### src/rtl/vector_mem_sequencer_if.sv
// vector_mem_sequencer_if: request, RAM and result signals of the vector memory sequencer
interface vector_mem_sequencer_if #(
  parameter int DATA_W = 16,
  parameter int LANES  = 8,
  parameter int ADDR_W = 16
);
  logic                     req_valid;
  logic                     req_write;
  logic [ADDR_W-1:0]        base_addr;
  logic [DATA_W*LANES-1:0]  vector_wdata;
  logic                     req_ready;
  logic                     stall;
  logic [ADDR_W-1:0]        mem_address;
  logic [DATA_W-1:0]        mem_wdata;
  logic                     mem_wren;
  logic [DATA_W-1:0]        mem_rdata;
  logic [DATA_W*LANES-1:0]  vector_rdata;
  logic                     done;
  modport slave (
    input  req_valid, req_write, base_addr, vector_wdata, mem_rdata,
    output req_ready, stall, mem_address, mem_wdata, mem_wren, vector_rdata, done
  );
  modport master (
    output req_valid, req_write, base_addr, vector_wdata, mem_rdata,
    input  req_ready, stall, mem_address, mem_wdata, mem_wren, vector_rdata, done
  );
endinterface

### src/rtl/vector_mem_sequencer.sv
// vector_mem_sequencer: serialises one vector load/store into per-lane accesses on a single-port RAM
module vector_mem_sequencer #(
  parameter int DATA_W = 16,
  parameter int LANES  = 8,
  parameter int ADDR_W = 16
) (
  input logic                  clk,
  input logic                  reset,
  vector_mem_sequencer_if.slave bus
);
  localparam int KW = $clog2(LANES);
  typedef enum logic [2:0] {IDLE, WRITE, READ, DRAIN, DONE} state_e;
  state_e                        state_q, state_d;
  logic [KW-1:0]                 k_q, k_d;
  logic [ADDR_W-1:0]             base_q;
  logic [LANES-1:0][DATA_W-1:0]  wdata_q, shadow_q, rdata_q;
  logic                          accept, last;
  assign accept = state_q == IDLE && bus.req_valid;
  assign last   = k_q == KW'(LANES - 1);
  always_comb begin
    state_d = state_q;
    unique case (state_q)
      IDLE:    state_d = accept ? (bus.req_write ? WRITE : READ) : IDLE;
      WRITE:   state_d = last ? DONE : WRITE;
      READ:    state_d = last ? DRAIN : READ;
      DRAIN:   state_d = DONE;
      default: state_d = IDLE;
    endcase
    k_d = (state_q == WRITE || state_q == READ) ? k_q + 1'b1 : '0;
  end
  always_ff @(posedge clk) begin
    if (!reset) begin
      state_q  <= IDLE;
      k_q      <= '0;
      base_q   <= '0;
      wdata_q  <= '0;
      shadow_q <= '0;
      rdata_q  <= '0;
    end else begin
      state_q <= state_d;
      k_q     <= k_d;
      if (accept) begin
        base_q  <= bus.base_addr;
        wdata_q <= bus.vector_wdata;
      end
      // RAM data lags its address by one cycle, so lane k-1 lands while lane k is addressed
      if (state_q == READ && k_q != '0) shadow_q[k_q - 1'b1] <= bus.mem_rdata;
      if (state_q == DRAIN) rdata_q <= {bus.mem_rdata, shadow_q[LANES-2:0]};
    end
  end
  assign bus.req_ready    = state_q == IDLE;
  assign bus.stall        = state_q inside {WRITE, READ, DRAIN};
  assign bus.done         = state_q == DONE;
  assign bus.mem_wren     = state_q == WRITE;
  assign bus.mem_address  = (state_q inside {WRITE, READ}) ? base_q + ADDR_W'(k_q) : '0;
  assign bus.mem_wdata    = state_q == WRITE ? wdata_q[k_q] : '0;
  assign bus.vector_rdata = rdata_q;
endmodule

### src/flat_wrapper.sv
// flat-port wrapper written by rule: the top's interface ports become plain ports
module vector_mem_sequencer_flat 
#(
  parameter int DATA_W = 16,
  parameter int LANES  = 8,
  parameter int ADDR_W = 16
)
  (clk, reset, bus_req_valid, bus_req_write, bus_base_addr, bus_vector_wdata, bus_mem_rdata, bus_req_ready, bus_stall, bus_mem_address, bus_mem_wdata, bus_mem_wren, bus_vector_rdata, bus_done);
  vector_mem_sequencer_if #(.DATA_W(DATA_W), .LANES(LANES), .ADDR_W(ADDR_W)) bus_i ();
  input logic clk;
  input logic reset;
  input wire logic [$bits(bus_i.req_valid)-1:0] bus_req_valid;
  input wire logic [$bits(bus_i.req_write)-1:0] bus_req_write;
  input wire logic [$bits(bus_i.base_addr)-1:0] bus_base_addr;
  input wire logic [$bits(bus_i.vector_wdata)-1:0] bus_vector_wdata;
  input wire logic [$bits(bus_i.mem_rdata)-1:0] bus_mem_rdata;
  output wire logic [$bits(bus_i.req_ready)-1:0] bus_req_ready;
  output wire logic [$bits(bus_i.stall)-1:0] bus_stall;
  output wire logic [$bits(bus_i.mem_address)-1:0] bus_mem_address;
  output wire logic [$bits(bus_i.mem_wdata)-1:0] bus_mem_wdata;
  output wire logic [$bits(bus_i.mem_wren)-1:0] bus_mem_wren;
  output wire logic [$bits(bus_i.vector_rdata)-1:0] bus_vector_rdata;
  output wire logic [$bits(bus_i.done)-1:0] bus_done;
  assign bus_i.req_valid = bus_req_valid;
  assign bus_i.req_write = bus_req_write;
  assign bus_i.base_addr = bus_base_addr;
  assign bus_i.vector_wdata = bus_vector_wdata;
  assign bus_i.mem_rdata = bus_mem_rdata;
  assign bus_req_ready = bus_i.req_ready;
  assign bus_stall = bus_i.stall;
  assign bus_mem_address = bus_i.mem_address;
  assign bus_mem_wdata = bus_i.mem_wdata;
  assign bus_mem_wren = bus_i.mem_wren;
  assign bus_vector_rdata = bus_i.vector_rdata;
  assign bus_done = bus_i.done;
  vector_mem_sequencer #(.DATA_W(DATA_W), .LANES(LANES), .ADDR_W(ADDR_W)) u_core (.clk(clk), .reset(reset), .bus(bus_i));
endmodule
### config.mk
export PLATFORM = asap7
export DESIGN_NAME = vector_mem_sequencer_flat
export DESIGN_NICKNAME = d
export VERILOG_FILES = /design/src/rtl/vector_mem_sequencer_if.sv /design/src/rtl/vector_mem_sequencer.sv /design/src/flat_wrapper.sv
export SDC_FILE = /design/constraint.sdc
export NUM_CORES = 1
export LEC_CHECK = 0
export BUFFER_PORTS_ARGS = -buffer_cell BUFx4_ASAP7_75t_R
export CAP_MARGIN = 20
export CELL_PAD_IN_SITES_DETAIL_PLACEMENT = 1
export CELL_PAD_IN_SITES_GLOBAL_PLACEMENT = 2
export CORE_MARGIN = 1.5
export CORE_UTILIZATION = 37
export CORNER = BC
export CTS_CLUSTER_SIZE = 20
export DETAILED_ROUTE_END_ITERATION = 6
export PLACE_DENSITY_LB_ADDON = 0.1
export RECOVER_POWER = 25
export SYNTH_ARGS = -nofsm -noshare
export SYNTH_HDL_FRONTEND = slang
export SYNTH_SLANG_ARGS = --single-unit
### constraint.sdc
# times in ps, capacitances in fF
create_clock -name clk -period 305 [get_ports clk]
set_input_delay 45.75 -clock clk [delete_from_list [all_inputs] [get_ports clk]]
set_output_delay 45.75 -clock clk [all_outputs]
set_load 2 [all_outputs]
### asap7_excerpts/config.mk
# Some lines of asap7/config.mk
# A value set with ?= is a default, which the design's own settings replace.
export DONT_USE_CELLS          = *x1p*_ASAP7* *xp*_ASAP7*
export DONT_USE_CELLS          += SDF* ICG*
export MIN_ROUTING_LAYER       ?= M2
export MIN_CLK_ROUTING_LAYER   ?= M4
export MAX_ROUTING_LAYER       ?= M7
### asap7_excerpts/tech.lef
# Some lines of asap7/lef/asap7_tech_1x_201209.lef
LAYER M1
  TYPE ROUTING ;
  DIRECTION VERTICAL ;
  PITCH 0.036 ;
  WIDTH 0.018 ;
END M1
LAYER M2
  TYPE ROUTING ;
  DIRECTION HORIZONTAL ;
  WIDTH 0.018 ;
  PITCH 0.045 0.036 ;
END M2
LAYER M3
  TYPE ROUTING ;
  DIRECTION VERTICAL ;
  PITCH 0.036 ;
  WIDTH 0.018 ;
END M3
LAYER M4
  TYPE ROUTING ;
  DIRECTION HORIZONTAL ;
  PITCH 0.048 ;
  WIDTH 0.024 ;
END M4
LAYER M5
  TYPE ROUTING ;
  DIRECTION VERTICAL ;
  PITCH 0.048 ;
  WIDTH 0.024 ;
END M5
LAYER M6
  TYPE ROUTING ;
  DIRECTION HORIZONTAL ;
  PITCH 0.064 ;
  WIDTH 0.032 ;
END M6
LAYER M7
  TYPE ROUTING ;
  DIRECTION VERTICAL ;
  PITCH 0.064 ;
  WIDTH 0.032 ;
  TYPE ROUTING ;
  DIRECTION VERTICAL ;
END M7
# Some lines of asap7/lef/asap7sc7p5t_28_R_1x_220121a.lef
SITE asap7sc7p5t
  CLASS CORE ;
  SIZE 0.054 BY 0.270 ;
END asap7sc7p5t
### asap7_excerpts/setRC.tcl
# Some lines of asap7/setRC.tcl
# kohm/um and fF/um, for estimates until the routed wires are extracted.
set_layer_rc -layer M2 -resistance 4.62311E-02 -capacitance 1.84542E-01
set_layer_rc -layer M3 -resistance 3.63251E-02 -capacitance 1.53955E-01
set_layer_rc -layer M4 -resistance 2.03083E-02 -capacitance 1.89434E-01
set_layer_rc -layer M5 -resistance 1.93005E-02 -capacitance 1.71593E-01
set_layer_rc -layer M6 -resistance 1.18619E-02 -capacitance 1.76146E-01
set_layer_rc -layer M7 -resistance 1.25311E-02 -capacitance 1.47030E-01
set_wire_rc -signal -resistance 3.23151E-02 -capacitance 1.73323E-01
set_wire_rc -clock -resistance 5.13971E-02 -capacitance 1.44549E-01
### asap7_excerpts/cells.lib
/* Parts of the Liberty data used for synthesis and timing (excerpt, values as in the source). It
   holds, for a selection of cell families, the type with the most total area after synthesis (run
   1). Some cells of the worst setup path after layout (run 1) are included. Delay tables are given
   for some arcs of that path. Of an arc's conditions, only those that set its delay on the path are
   kept. The other tables are samples, cut to their first index points. Units and nominal
   conditions, the same in each file, are given once. Everything else is left out. */
/* asap7/lib/NLDM/asap7sc7p5t_AO_RVT_FF_nldm_211120.lib.gz */
library (asap7sc7p5t_AO_RVT_FF_nldm_211120) {
  delay_model : table_lookup;
  capacitive_load_unit (1,ff);
  leakage_power_unit : "1pW";
  time_unit : "1ps";
  voltage_unit : "1V";
  nom_temperature : 0;
  nom_voltage : 0.77;
  operating_conditions (PVT_0P77V_0C) {
    process : 1;
    temperature : 0;
    voltage : 0.77;
  }
  lu_table_template (delay_template_7x7_x1) {
    variable_1 : input_net_transition;
    variable_2 : total_output_net_capacitance;
  }
  cell (AO21x1_ASAP7_75t_R) {
    area : 0.08748;
    pin (Y) {
      direction : output;
      function : "(A1 * A2) + (B)";
      timing () {
        related_pin : "B";
        timing_sense : positive_unate;
        timing_type : combinational;
        when : "(!A1 * A2)";
        cell_rise (delay_template_7x7_x1) {
          index_1 ("5, 10, 20, 40, 80, 160, 320");
          index_2 ("0.72, 1.44, 2.88, 5.76, 11.52, 23.04, 46.08");
          values ( \
            "10.343, 12.4777, 16.3956, 24.0208, 39.1377, 69.298, 129.574", \
            "11.8318, 13.9384, 17.8686, 25.4949, 40.6422, 70.8095, 131.094", \
            "13.9533, 16.1035, 20.0729, 27.7224, 42.8609, 73.0289, 133.312", \
            "16.7949, 18.9545, 22.9151, 30.5959, 45.7958, 75.9679, 136.258", \
            "20.3276, 22.5761, 26.5879, 34.2678, 49.4493, 79.7124, 140.036", \
            "24.4726, 26.9243, 31.0385, 38.7229, 53.9251, 84.197, 144.622", \
            "28.6874, 31.5124, 35.9731, 43.7917, 58.9716, 89.3005, 149.705" \
          );
        }
      }
    }
    pin (A1) {
      direction : input;
      capacitance : 0.620008;
    }
    pin (A2) {
      direction : input;
      capacitance : 0.634173;
    }
    pin (B) {
      direction : input;
      capacitance : 0.634463;
    }
  }
}
/* asap7/lib/NLDM/asap7sc7p5t_INVBUF_RVT_FF_nldm_220122.lib.gz */
library (asap7sc7p5t_INVBUF_RVT_FF_nldm_211120) {
  lu_table_template (delay_template_7x7_x1) {
    variable_1 : input_net_transition;
    variable_2 : total_output_net_capacitance;
  }
  cell (BUFx4f_ASAP7_75t_R) {
    area : 0.11664;
    pin (Y) {
      direction : output;
      function : "A";
      timing () {
        related_pin : "A";
        timing_sense : positive_unate;
        timing_type : combinational;
        cell_rise (delay_template_7x7_x1) {
          index_1 ("5, 10, 20, 40, 80, 160, 320");
          index_2 ("2.88, 5.76, 11.52, 23.04, 46.08, 92.16, 184.32");
          values ( \
            "12.3425, 14.6753, 18.7598, 26.5801, 41.9685, 72.6494, 133.942", \
            "13.8758, 16.171, 20.2855, 28.1012, 43.4944, 74.1824, 135.469", \
            "16.5135, 18.815, 22.9114, 30.6994, 46.1162, 76.8044, 138.095", \
            "20.0382, 22.4149, 26.6022, 34.4183, 49.7349, 80.5234, 141.855", \
            "24.6329, 27.1057, 31.3138, 39.1636, 54.6129, 85.3131, 146.661", \
            "30.3348, 32.9988, 37.4095, 45.1597, 60.6023, 91.2461, 152.452", \
            "36.7901, 39.8875, 44.6606, 52.694, 67.7352, 98.6292, 159.502" \
          );
        }
      }
    }
    pin (A) {
      direction : input;
      capacitance : 1.08995;
    }
  }
}
/* asap7/lib/NLDM/asap7sc7p5t_OA_RVT_FF_nldm_211120.lib.gz */
library (asap7sc7p5t_OA_RVT_FF_nldm_211120) {
  power_lut_template (power_template_7x7_x1) {
    variable_1 : input_transition_time;
    variable_2 : total_output_net_capacitance;
  }
  cell (OA211x2_ASAP7_75t_R) {
    area : 0.11664;
    leakage_power () {
      value : 109.87;
    }
    pin (Y) {
      direction : output;
      function : "(A1 * B * C) + (A2 * B * C)";
      internal_power () {
        related_pin : "C";
        when : "(!A1 * A2 * B)";
        rise_power (power_template_7x7_x1) {
          index_1 ("5, 10, 20");
          index_2 ("1.44, 2.88");
          values ( \
            "0.241871, 0.248194", \
            "0.239628, 0.245737", \
            "0.236844, 0.242005" \
          );
        }
      }
    }
    pin (A1) {
      direction : input;
      capacitance : 0.541166;
    }
    pin (A2) {
      direction : input;
      capacitance : 0.570419;
    }
    pin (B) {
      direction : input;
      capacitance : 0.437017;
    }
    pin (C) {
      direction : input;
      capacitance : 0.447261;
    }
  }
}
/* asap7/lib/NLDM/asap7sc7p5t_SIMPLE_RVT_FF_nldm_211120.lib.gz */
library (asap7sc7p5t_SIMPLE_RVT_FF_nldm_250407) {
  cell (NAND2x1_ASAP7_75t_R) {
    area : 0.08748;
    cell_leakage_power : 73.0228;
    leakage_power () {
      value : 73.0228;
    }
    pin (Y) {
      direction : output;
      function : "(!A) + (!B)";
    }
    pin (A) {
      direction : input;
      capacitance : 1.07898;
    }
    pin (B) {
      direction : input;
      capacitance : 1.08055;
    }
  }
}
/* asap7/lib/NLDM/asap7sc7p5t_SEQ_RVT_FF_nldm_220123.lib */
library (asap7sc7p5t_SEQ_RVT_FF_nldm_220123) {
  lu_table_template (delay_template_7x7) {
    variable_1 : input_net_transition;
    variable_2 : total_output_net_capacitance;
  }
  power_lut_template (passive_power_template_7x1) {
    variable_1 : input_transition_time;
  }
  cell (DFFHQNx1_ASAP7_75t_R) {
    area : 0.2916;
    leakage_power () {
      value : 150.698;
    }
    pin (QN) {
      direction : output;
      function : "IQN";
    }
    pin (CLK) {
      direction : input;
      capacitance : 0.52201;
      internal_power () {
        when : "(!D * !QN)";
        fall_power (passive_power_template_7x1) {
          index_1 ("5, 10, 20");
          values ( \
            "0.729938, 0.724046, 0.718802" \
          );
        }
      }
    }
    pin (D) {
      direction : input;
      capacitance : 0.62135;
    }
    ff (IQN,IQNN) {
      clocked_on : "CLK";
      next_state : "!D";
    }
  }
  cell (DFFHQNx2_ASAP7_75t_R) {
    area : 0.30618;
    pin (QN) {
      direction : output;
      function : "IQN";
      timing () {
        related_pin : "CLK";
        timing_sense : non_unate;
        timing_type : rising_edge;
        cell_fall (delay_template_7x7) {
          index_1 ("5, 10, 20, 40, 80, 160, 320");
          index_2 ("1.44, 2.88, 5.76, 11.52, 23.04, 46.08, 92.16");
          values ( \
            "39.9083, 43.9944, 50.5164, 60.307, 76.102, 104.324, 158.391", \
            "41.4538, 45.5373, 52.0612, 61.8517, 77.669, 105.848, 159.919", \
            "44.188, 48.2708, 54.794, 64.5851, 80.403, 108.583, 162.654", \
            "48.1432, 52.2227, 58.7419, 68.5314, 84.3531, 112.534, 166.609", \
            "53.3144, 57.3981, 63.9267, 73.7042, 89.5405, 117.754, 171.809", \
            "59.9845, 64.0592, 70.5744, 80.354, 96.1821, 124.364, 178.501", \
            "68.22, 72.2877, 78.7983, 88.5969, 104.403, 132.608, 186.727" \
          );
        }
      }
    }
    pin (CLK) {
      direction : input;
      capacitance : 0.521959;
    }
    pin (D) {
      direction : input;
      capacitance : 0.621553;
    }
    ff (IQN,IQNN) {
      clocked_on : "CLK";
      next_state : "!D";
    }
  }
}
The excerpt's cells in the synthesized netlist (run 1):

Instances and area
* DFFHQNx1: count 390, total area 113.724 sq um
* OA211x2: count 435, total area 50.738 sq um
* NAND2x1: count 361, total area 31.580 sq um
* AO21x1: count 21, total area 1.837 sq um
* BUFx4f: count 7, total area 0.816 sq um
* other types (28): count 562, total area 42.428 sq um
* total: count 1776, total area 241.124 sq um

Cell delays on the worst setup path of the routed design (run 1):

Loads are pin plus wire capacitance. Wire resistance can move a delay away from a plain table lookup.

* path kind: register to output
* launch clock arrival: 69.3 ps

Arc by arc
* DFFHQNx2: arc CLK to QN, transitions rise to fall, input wire delay 0.0 ps, input slew 12.4 ps, load 3.91 fF, arc delay 48.4 ps
* OR2x2: arc A to Y, transitions fall to fall, input wire delay 0.4 ps, input slew 24.4 ps, load 2.31 fF, arc delay 22.2 ps
* FAx1: arc B to CON, transitions fall to rise, input wire delay 0.1 ps, input slew 10.7 ps, load 1.61 fF, arc delay 21.3 ps
* BUFx3: arc A to Y, transitions rise to rise, input wire delay 0.1 ps, input slew 35.0 ps, load 2.44 fF, arc delay 19.6 ps
* MAJx2: arc C to Y, transitions rise to rise, input wire delay 0.1 ps, input slew 9.1 ps, load 2.23 fF, arc delay 19.4 ps
* AND5x1: arc A to Y, transitions rise to rise, input wire delay 0.2 ps, input slew 11.8 ps, load 0.85 fF, arc delay 26.7 ps
* AO21x1: arc B to Y, transitions rise to rise, input wire delay 0.1 ps, input slew 13.5 ps, load 1.32 fF, arc delay 14.3 ps
* BUFx4f: arc A to Y, transitions rise to rise, input wire delay 0.1 ps, input slew 11.2 ps, load 2.34 fF, arc delay 13.7 ps

* arrival: 256.4 ps
* required time: 259.2 ps
* path slack: 2.8 ps

==> results of run 1 <==
worst max path at each step:
stage,start,end,slack [ps],cells past startpoint
6_report,u_core.k_q[0],bus_mem_address[12],3,7
5_1_grt,u_core.k_q[1],bus_mem_address[14],-10,8
3_5_place_dp,u_core.k_q[1],bus_mem_address[8],48,5
3_3_place_gp,u_core.k_q[1],bus_mem_address[8],49,5
4_1_cts,u_core.k_q[1],bus_mem_address[8],-3,6
2_1_floorplan,u_core.k_q[0],bus_mem_address[14],40,8
worst max-delay path, delay by kind of cell (launching register included):
family	cells	cell delay, ps
AO/OA/AOI/OAI	1	14
flip-flops	1	48
AND/OR/NAND/NOR	2	49
buffers and inverters	2	33
adder cells (fa/ha/maj)	2	41
power by group:
part | internal (mW) | switching, mW | total [mW]
Sequential | 2.07 | 0.0703 | 2.14
Clock | 0.710 | 0.666 | 1.38
Combinational | 0.391 | 0.313 | 0.704
Total | 3.17 | 1.05 | 4.22
cell type report:
| type | instances | area share, % |
|---|---|---|
| tap | 236 | 2.347 |
| timing repair buffer | 487 | 16.62 |
| multi-input combinational | 1045 | 36.89 |
| sequential | 390 | 38.82 |
| inverter | 180 | 2.705 |
| clock buffer | 27 | 2.620 |
synth_stat cells:
cell type | count | area [um^2]
AND2x2 | 27 | 2.362
AND3x1 | 30 | 2.624
AND4x1 | 2 | 0.2041
AND5x1 | 3 | 0.3499
AO21x1 | 21 | 1.837
AO31x2 | 1 | 0.2333
AO32x1 | 1 | 0.1166
AOI21x1 | 16 | 1.866
BUFx12f | 1 | 0.2624
BUFx2 | 116 | 8.456
BUFx3 | 33 | 2.887
BUFx4f | 7 | 0.8165
BUFx6f | 6 | 0.8748
DFFHQNx1 | 390 | 113.7
FAx1 | 1 | 0.2041
INVx1 | 180 | 7.873
MAJx2 | 2 | 0.2624
NAND2x1 | 361 | 31.58
NAND2x2 | 2 | 0.2916
NOR2x1 | 3 | 0.2624
NOR3x1 | 1 | 0.1604
OA211x2 | 435 | 50.74
OA21x2 | 1 | 0.1021
OA222x2 | 1 | 0.1750
OAI21x1 | 6 | 0.6998
OAI22x1 | 1 | 0.1458
OR2x2 | 78 | 6.823
OR3x1 | 31 | 2.712
OR4x1 | 3 | 0.3062
OR4x2 | 1 | 0.1166
OR5x1 | 8 | 0.9331
XNOR2x2 | 5 | 0.8019
XOR2x2 | 2 | 0.3208
logic make-up (layout without fill, tap and decap cells):
group           Yosys count  after routing
compound gates          483            483
simple gates            550            552
xor+xnor                  7              7
flops                   390            390
buf+inv                 343            694
fa+ha+maj                 3              3
placed cells by master (no fill, tap or decap), drive strengths merged, types with 4 or more instances in the layout:
master | synthesis | layout
AND2 | 27 | 29
AND3 | 30 | 30
AO21 | 21 | 21
AOI21 | 16 | 16
BUF | 163 | 514
DFFHQN | 390 | 390
INV | 180 | 180
NAND2 | 363 | 363
OA211 | 435 | 435
OAI21 | 6 | 6
OR2 | 78 | 78
OR3 | 31 | 31
OR4 | 4 | 4
OR5 | 8 | 8
XNOR2 | 5 | 5
timing repair:
action	in CTS	in global routing
gates cloned	2	4
resized for setup	30	43
pin swaps	9	41
hold endpoints to repair	102	2
setup buffers	14	6
setup endpoints to repair	32	28
hold buffers	102	2
metal layers:
metal / global-route usage (%) / part of all wire, %
M2: 21.01 / 40
M3: 19.06 / 48
M4: 3.031 / 7.8
M5: 2.192 / 3.8
M6: 0 / 0
M7: 0 / 0
through the flow:
stage                     TNS (ps)  hold slack, ps  cells  power (mW)  cell area (um^2)
after global routing        -108.8           2.686   2365       4.326             293.2
after global placement           0           51.06   2208       2.841             272.5
after detailed placement         0           51.23   2208       2.842             272.5
after floorplan                  0           50.06   1776       2.657             241.1
after CTS                   -16.62          0.1080   2353       4.224             290.1
final                            0           6.246   2365       4.220             293.2
flip-flops by register name, indices dropped and copies added, names as in the netlist:
signal	cells
u_core.base_q	16
u_core.bus.vector_rdata	128
u_core.k_q	3
u_core.shadow_q	112
u_core.state_q	3
u_core.wdata_q	128
==> impl_metrics.csv, run 1 <==
group,metric,value,unit
run_status,status,"complete, no violations",
setup_path,crit-reg2reg-launch,"u_core.state_q[1]",
timing,max_clock_freq,3310,MHz
setup_path,max_stage_delay,48,ps
detailed_routing,wirelength,6607,um
timing,period_needed,302.2,ps
layout,final_layout_size_suffix_gt1_share,51.95,%
setup_path,arrival,256,ps
setup_path,end_kind,"output port",
clock_network,clkTransAtPathRegs,16,ps
detailed_routing,m4_length,513,um
synth,synth_comb_area_leader,"compound AO/OA/AOI/OAI gates",
detailed_routing,drt-initial-drc-count,560,
clock_network,clock_path_buffers,3,
layout,multi_input_area,108.2,um^2
detailed_routing,wl_m2,2659,um
detailed_routing,wl_m3,3182,um
synth,ys_ff_latch,390,
setup_path,critPathLaunchType,"register",
timing,rsz0062_at_grt,"true",
setup_path,cp_slowest_cell,"DFFHQNx2",
synth,synth_simple_gate_area_share,20.21,%
place,post-place-ws,47.59,ps
layout,n_antenna_cell,0,
synth,synth-xor-area-share,0.4656,%
synth,avgSynthCellArea,0.1358,um^2
worst_hold_path,hold_start,"bus_vector_wdata[58]",
detailed_routing,drc,0,
timing,fin_crit_sh,99.07,%
place,hpwl,4550,um
clock_network,root_buffer,"BUFx8",
timing,finalSetupViolCount,0,
synth,ys_seq_area_share,47.16,%
layout,fillers,3959,
floorplan,rows,94,
floorplan,die_w,28.53,um
synth,synth_warnings,1,
synth,syn-cell-area,241.1,um^2
clock_network,clock_latency,71,ps
layout,nets,2292,
power_and_ir_drop,p_leak,207.6,nW
setup_path,crit_fanout,4,
floorplan,start_util,37.27,%
layout,syn2layout_area_growth,21.62,%
timing,slew_headroom,55.52,%
timing,worst_pin_slew,142.3,ps
setup_path,reg2reg_depth,6,
clock_network,cts_made_buffers,23,
synth,synth_compound_area_share,23.19,%
setup_path,crit_type,"register to output port",
timing,timing.final.ws_setup,2.846,ps
grt,grt_max_degree,114,
grt,gr-total-overflow,0,
job,cap_viol_max_count,0,
worst_hold_path,min_path_type,"input pin to register",
clock_network,cts_tree,"done",
floorplan,coreArea,646.9,um^2
detailed_routing,antenna_left,0,
place,gp_congestion,0.5448,
floorplan,die_area,813.8,um^2
grt,grt_pass1_vias,15930,
setup_path,reg2reg_setup_slack,60,ps
layout,seqCellArea,113.8,um^2
detailed_routing,vias_per_cell,7.377,
layout,utilization,45.33,%
floorplan,io_pins,328,
setup_path,r2r-end,"u_core.base_q[13]",
floorplan,die_height,28.53,um
synth,synthAdderAreaFrac,0.1935,%
timing,finalClockSkew,5.819,ps
synth,ys_types,33,
detailed_routing,drt_pass1_iterations,4,
synth,syn_nets,1941,
grt,grt_pass1_wl,9688,um
timing,slew_viol_final,0,
synth,syn_inst,1776,
detailed_routing,vias,17446,
place,io_buffers,327,
clock_network,htreeDepth,1,
worst_hold_path,worstHoldPathCells,3,
setup_path,crit_chain,"OR2x2, FAx1, BUFx3, MAJx2, AND5x1, AO21x1, BUFx4f",
power_and_ir_drop,ir_drop,0.004906,V
timing,hold_violations,0,
setup_path,cp.required,259,ps
worst_hold_path,hold_end,"u_core.wdata_q[58]",
power_and_ir_drop,pwr_density_cell,14390,nW/um^2
grt,grt_usage,9.316,%
clock_network,cts.sinks,390,
detailed_routing,post_drt_wl_per_cell,2.794,um
Note: power is estimated with default switching activity, not from simulation.
==> run 2: changes to the inputs <==
--- a/config.mk
+++ b/config.mk
@@ -5,6 +5,7 @@
 export SDC_FILE = /design/constraint.sdc
 export NUM_CORES = 1
 export LEC_CHECK = 0
+export ABC_AREA = 1
 export BUFFER_PORTS_ARGS = -buffer_cell BUFx4_ASAP7_75t_R
 export CAP_MARGIN = 20
 export CELL_PAD_IN_SITES_DETAIL_PLACEMENT = 1
==> run 2 against run 1 <==
Against the previous run:
- the run now ends with capacitance limit, slew limit, setup timing unresolved
- cell area up 5.5%
- core utilization is 0.52 points higher
- worst hold slack worse by 4.9 ps
- clock power is essentially flat
- synthesized cell count grew 8.0%
- sequential share of layout area down 2.0 points
- count of clock-buffer cells in the layout did not move
- non-clock buffer count is 85 higher
- clock skew increased by 4.5 ps
- sequential power barely moved
- power up 0.72%
==> impl_metrics.csv, run 2 <==
group,metric,value,unit
clock_network,root_buffer,"BUFx8",
layout,utilization,45.85,%
synth,ys_types,28,
floorplan,coreArea,674.6,um^2
power_and_ir_drop,p_leak,205.6,nW
timing,slew_viol_final,130,
layout,fillers,4318,
setup_path,crit_fanout,7,
floorplan,io_pins,328,
detailed_routing,post_drt_wl_per_cell,2.651,um
synth,syn_nets,2083,
floorplan,die_height,29.05,um
power_and_ir_drop,power_frac_seq,50.4,%
timing,finalSetupViolCount,12,
timing,slew_headroom,-30.13,%
power_and_ir_drop,ir_drop,0.004655,V
job,cap_viol_max_count,1,
timing,timing.final.ws_setup,-2.379,ps
synth,syn-cell-area,251.1,um^2
synth,avgSynthCellArea,0.1309,um^2
synth,ys_seq_area_share,45.30,%
synth,yosysTopAreaCellShare,45.30,%
worst_hold_path,hold_start,"bus_mem_rdata[6]",
power_and_ir_drop,pwr-share-clk,31.8,%
synth,async_flop_share,0,%
detailed_routing,wl_m2,2749,um
place,gp_congestion,0.5341,
layout,nets,2511,
clock_network,clock_path_buffers,3,
layout,syn2layout_area_growth,23.21,%
timing,max_clock_freq,3253,MHz
clock_network,cts.sinks,390,
synth,synth-main-ff-cell,"DFFHQNx1",
layout,final_layout_size_suffix_gt1_share,42.51,%
setup_path,crit_start,"u_core.k_q[0]",
grt,grt_pass1_wl,10040,um
synth,ys_ff_latch,390,
floorplan,rows,96,
layout,final_cell_mix,"DFFHQNx1 (383), BUFx4 (304), NAND2x1 (291), INVx1 (277), OA211x2 (260)",
timing,period_needed,307.4,ps
detailed_routing,drc,0,
timing,fin_crit_sh,100.8,%
detailed_routing,drt_pass1_iterations,4,
floorplan,die_w,29.05,um
timing,rsz0062_at_grt,"true",
clock_network,cts_tree,"done",
clock_network,clkTransAtPathRegs,18,ps
power_and_ir_drop,pwr_density_cell,13740,nW/um^2
detailed_routing,vias,18080,
setup_path,crit-reg2reg-launch,"u_core.state_q[0]",
run_status,status,"finished, violations left",
synth,synth_warnings,1,
synth,syn_inst,1918,
setup_path,critPathLaunchType,"register",
run_status,violations,"capacitance limit, slew limit, setup timing",
grt,grt_max_degree,144,
clock_network,htreeDepth,1,
power_and_ir_drop,switching_share,25.81,%
clock_network,cts_made_buffers,23,
synth,synth_top_area_cell,"DFFHQNx1",
detailed_routing,m4_length,464,um
timing,worst_pin_slew,416.4,ps
power_and_ir_drop,p_int,3.154,mW
clock_network,clock_latency,75,ps
grt,gr-total-overflow,0,
setup_path,crit_type,"register to output port",
setup_path,cp.required,259,ps
timing,hold_violations,0,
worst_hold_path,min_path_type,"input pin to register",
grt,grt_usage,9.446,%
floorplan,die_area,843.8,um^2
synth,synth.most_common_cell,"DFFHQNx1",
detailed_routing,wl_m3,3384,um
synth,ys_top_cells_by_count,"DFFHQNx1 (390), NAND2x1 (291), INVx1 (279)",
setup_path,end_kind,"output port",
detailed_routing,vias_per_cell,6.978,
place,hpwl,4636,um
layout,n_antenna_cell,0,
grt,grt_pass1_vias,17471,
timing,finalClockSkew,10.36,ps
place,io_buffers,327,
layout,final_common_cell,"DFFHQNx1",
timing,setup_tns,-12.90,ps
power_and_ir_drop,p_sw,1.097,mW
detailed_routing,wirelength,6870,um
power_and_ir_drop,comb_power_share,17.8,%
detailed_routing,drt-initial-drc-count,331,
floorplan,start_util,37.21,%
setup_path,arrival,262,ps
synth,synth.area.top_cells,"DFFHQNx1 (45%), OA211x2 (12%), NAND2x1 (10%)",
detailed_routing,antenna_left,0,
## run 2: cell count changes in the layout (fill, tap and decap cells not counted), moves of 29 or more
cell,previous run,this run
OA211x2,435,260
BUFx2,105,166
NOR2x1,2,70
OR2x2,78,0
OAI21x1,6,43
AO21x1,21,128
OA21x2,1,98
INVx1,179,277
OR3x1,30,1
AOI211x1,0,30
NAND2x1,340,291
AOI21x1,16,90
## run 2: power groups by stage
stage | logic, mW | clock network (mW) | registers (mW)
after floorplan | 0.486 | 0 | 2.19
after global placement | 0.647 | 0 | 2.21
after detailed placement | 0.650 | 0 | 2.21
after CTS | 0.728 | 1.37 | 2.15
after global routing | 0.790 | 1.42 | 2.15
final | 0.757 | 1.35 | 2.14
## run 2: cells by family after synthesis
group	synth area share (%)
AND/OR/NAND/NOR	14.91
flip-flops	45.30
AO/OA/AOI/OAI	28.94
buffers and inverters	10.45
adder cells (fa/ha/maj)	0.08131
XOR/XNOR	0.3194
## run 2: worst max-delay path: stages (launching register included)
cell	delay [ps]
DFFHQNx2	51
NOR2x2	11
INVx2	8
FAx1	16
AO21x2	27
NAND3x2	20
BUFx3	20
OAI21x1	8
AOI21x1	11
BUFx4f	15
## run 2: area by class of cell
cell class,count,area (um^2),share of cell area [%]
multi-input combinational,1075,111.3,35.98
timing repair inverter,1,0.1166,0.03771
timing repair buffer,572,56.89,18.39
tap,241,7.028,2.272
clock buffer,27,7.232,2.338
inverter,283,12.66,4.091
clock inverter,2,0.2624,0.08485
sequential,390,113.8,36.80
## run 2: layer usage
| metal | global-route usage (%) | vias up |
|---|---|---|
| M7 | 0 | - |
| M6 | 0 | 0 |
| M5 | 2.116 | 2 |
| M4 | 2.969 | 213 |
| M3 | 20.00 | 709 |
| M2 | 20.76 | 10017 |
| M1 | - | 7139 |
## run 2: timing repair
action / in CTS / in global routing
resized for setup: 69 / 29
endpoints found under the setup margin: 31 / 30
setup buffers: 22 / 16
hold buffers: 156 / 2
cloned: 7 / 5
pin swaps: 32 / 52
hold endpoints to repair: 170 / 2
## run 2: final timing paths
check                                                    to  cells after the start  slack (ps)
worst max-delay path                    bus_mem_address[14]                      9          -2
worst min-delay path                   u_core.shadow_q[102]                      3           1
worst max register to register  u_core.bus.vector_rdata[12]                      6          -1
worst min register to register         u_core.shadow_q[102]                      1          41
## run 2: stage by stage
| step | std cells | setup WS [ps] | area (um^2) | total power, mW | hold slack (ps) |
|---|---|---|---|---|---|
| after floorplan | 1918 | 69.86 | 251.1 | 2.678 | 39.07 |
| after global placement | 2354 | 27.55 | 282.7 | 2.855 | 40.18 |
| after detailed placement | 2354 | 24.83 | 282.7 | 2.857 | 40.19 |
| after CTS | 2568 | -10.63 | 306.4 | 4.248 | 0.1120 |
| after global routing | 2591 | -16.47 | 309.3 | 4.360 | 0.3550 |
| final | 2591 | -2.379 | 309.3 | 4.251 | 1.298 |
==> run 3: changes to the inputs <==
==> constraint.sdc (replaced) <==
# times in ps, capacitances in fF
create_clock -name clk -period 305 [get_ports clk]
set_input_delay 45.75 -clock clk [delete_from_list [all_inputs] [get_ports clk]]
set_output_delay 45.75 -clock clk [all_outputs]
set_load 10 [all_outputs]
==> run 3 against run 2 <==
Against the previous run:
- the run ends with setup timing unresolved
- clock skew decreased by 1.2 ps
- fmax is 2.6% lower
- cell count rose by 0.31%
- wire length increased by 2.1%
- worst hold slack improved by 3.1 ps
- non-clock buffer count grew 5
- sequential power is essentially flat
- critical path type unchanged
- critical endpoint unchanged
==> impl_metrics.csv, run 3 (synthesis results as in run 2) <==
group,metric,value,unit
detailed_routing,post_drt_wl_per_cell,2.698,um
grt,grt_pass1_wl,10220,um
detailed_routing,wirelength,7012,um
detailed_routing,drt_pass1_iterations,4,
place,gp_congestion,0.5547,
timing,timing.final.ws_setup,-10.65,ps
setup_path,path_buf_inv,3,
setup_path,cp_slowest_cell,"DFFHQNx2",
power_and_ir_drop,p_leak,209.0,nW
timing,hold_violations,0,
timing,finalSetupViolCount,14,
layout,final_cells,2599,
setup_path,reg2reg_depth,8,
setup_path,crit_chain,"NOR2x2, INVx2, FAx1, AO21x2, NAND3x2, BUFx3, OAI21x1, AOI21x1, BUFx6f",
clock_network,root_buffer,"BUFx8",
place,io_buffers,327,
timing,slew_viol_final,0,
grt,grt_max_degree,103,
floorplan,die_height,29.05,um
setup_path,crit-reg2reg-launch,"u_core.k_q[0]",
setup_path,arrival,270,ps
worst_hold_path,hold_start,"bus_mem_rdata[6]",
detailed_routing,antenna_left,0,
clock_network,cts.sinks,390,
setup_path,crit_type,"register to output port",
place,post-place-ws,26.70,ps
timing,rsz0062_at_grt,"true",
layout,multi_input_area,111.7,um^2
detailed_routing,vias_per_cell,6.965,
worst_hold_path,hold_end,"u_core.shadow_q[86]",
clock_network,cts_made_buffers,23,
detailed_routing,vias,18103,
layout,utilization,46.20,%
floorplan,io_pins,328,
setup_path,end_kind,"output port",
setup_path,reg2reg_setup_slack,47,ps
setup_path,cp.required,259,ps
layout,n_antenna_cell,0,
worst_hold_path,worstHoldPathCells,2,
setup_path,crit_fanout,8,
clock_network,clock_latency,73,ps
floorplan,rows,96,
timing,max_clock_freq,3168,MHz
timing,fin_crit_sh,103.5,%
setup_path,cp_top_family,"flip-flops",
layout,nets,2516,
clock_network,clkTransAtPathRegs,14,ps
power_and_ir_drop,power,4.370,mW
floorplan,coreArea,674.6,um^2
layout,fillers,4278,
place,hpwl,4846,um
detailed_routing,drt-initial-drc-count,388,
grt,grt_pass1_vias,17338,
grt,grt_usage,9.695,%
layout,final_cell_mix,"DFFHQNx1 (382), BUFx4 (296), NAND2x1 (290), INVx1 (275), OA211x2 (260)",
power_and_ir_drop,ir_drop,0.005387,V
layout,final_layout_size_suffix_gt1_share,43.04,%
setup_path,critPathLaunchType,"register",
layout,final_common_cell,"DFFHQNx1",
timing,finalClockSkew,9.125,ps
clock_network,htreeDepth,1,
run_status,violations,"setup timing",
timing,setup_tns,-69.79,ps
timing,slew_headroom,0.4781,%
layout,syn2layout_area_growth,24.14,%
worst_hold_path,min_path_type,"input pin to register",
job,cap_viol_max_count,0,
setup_path,max_stage_delay,50,ps
layout,seqCellArea,113.8,um^2
floorplan,die_w,29.05,um
floorplan,die_area,843.8,um^2
clock_network,clock_path_buffers,3,
clock_network,cts_tree,"done",
run_status,status,"finished, violations left",
floorplan,start_util,37.21,%
setup_path,r2r-end,"u_core.shadow_q[39]",
detailed_routing,drc,0,
place,dp.cells,2363,
grt,gr-total-overflow,0,
power_and_ir_drop,pwr_density_cell,14020,nW/um^2
timing,worst_pin_slew,318.5,ps
timing,period_needed,315.7,ps
## run 3: worst register-to-register path, stage delays in order (launching register included)
cell,delay [ps]
DFFHQNx2,50
BUFx6f,20
BUFx8,29
NOR2x1,25
AND2x2,21
AND2x2,32
BUFx6f,35
AOI21x1,18
OA21x2,18
## run 3: timing repair
action / in CTS / in global routing
setup buffers: 26 / 12
pin swaps: 18 / 34
hold buffers: 157 / 1
endpoints found under the hold margin: 179 / 1
gates resized for setup: 97 / 30
cloned: 5 / 3
setup endpoints to repair: 31 / 31
## run 3: per-stage QoR
step	hold WS [ps]	cell area, um^2
after CTS	0.02415	308.9
after detailed placement	40.09	283.6
final	4.395	311.7
after global routing	0.7048	311.7
after floorplan	39.07	251.1
after global placement	40.31	283.6
## run 3: where the power goes
| part | switching (mW) | total (mW) | internal, mW |
|---|---|---|---|
| clock network | 0.683 | 1.39 | 0.706 |
| registers | 0.0838 | 2.15 | 2.07 |
| logic | 0.415 | 0.829 | 0.414 |
## run 3: layer usage
layer  routed length [um]  track usage, %
M7                      0               0
M6                      0               0
M5                    332           2.566
M4                    474           2.758
M3                   3488           20.65
M2                   2716           21.06
## run 3: worst max path at each step
stage,slack (ps),cells past startpoint,start,end
after floorplan,54,9,u_core.k_q[0],bus_mem_address[10]
after global placement,31,9,u_core.base_q[0],bus_mem_address[12]
after detailed placement,27,9,u_core.base_q[0],bus_mem_address[14]
after CTS,-16,9,u_core.base_q[0],bus_mem_address[14]
after global routing,-22,9,u_core.base_q[0],bus_mem_address[14]
final,-11,9,u_core.k_q[0],bus_mem_address[14]
## run 3: final cells by class
cell class,count,share of cell area (%)
flip-flops and latches,390,36.53
repair buffers,577,18.75
inverters,283,4.061
clock inverters,1,0.04678
clock buffers,31,2.479
well taps,241,2.255
repair inverters,1,0.02807
multi-input cells,1075,35.85
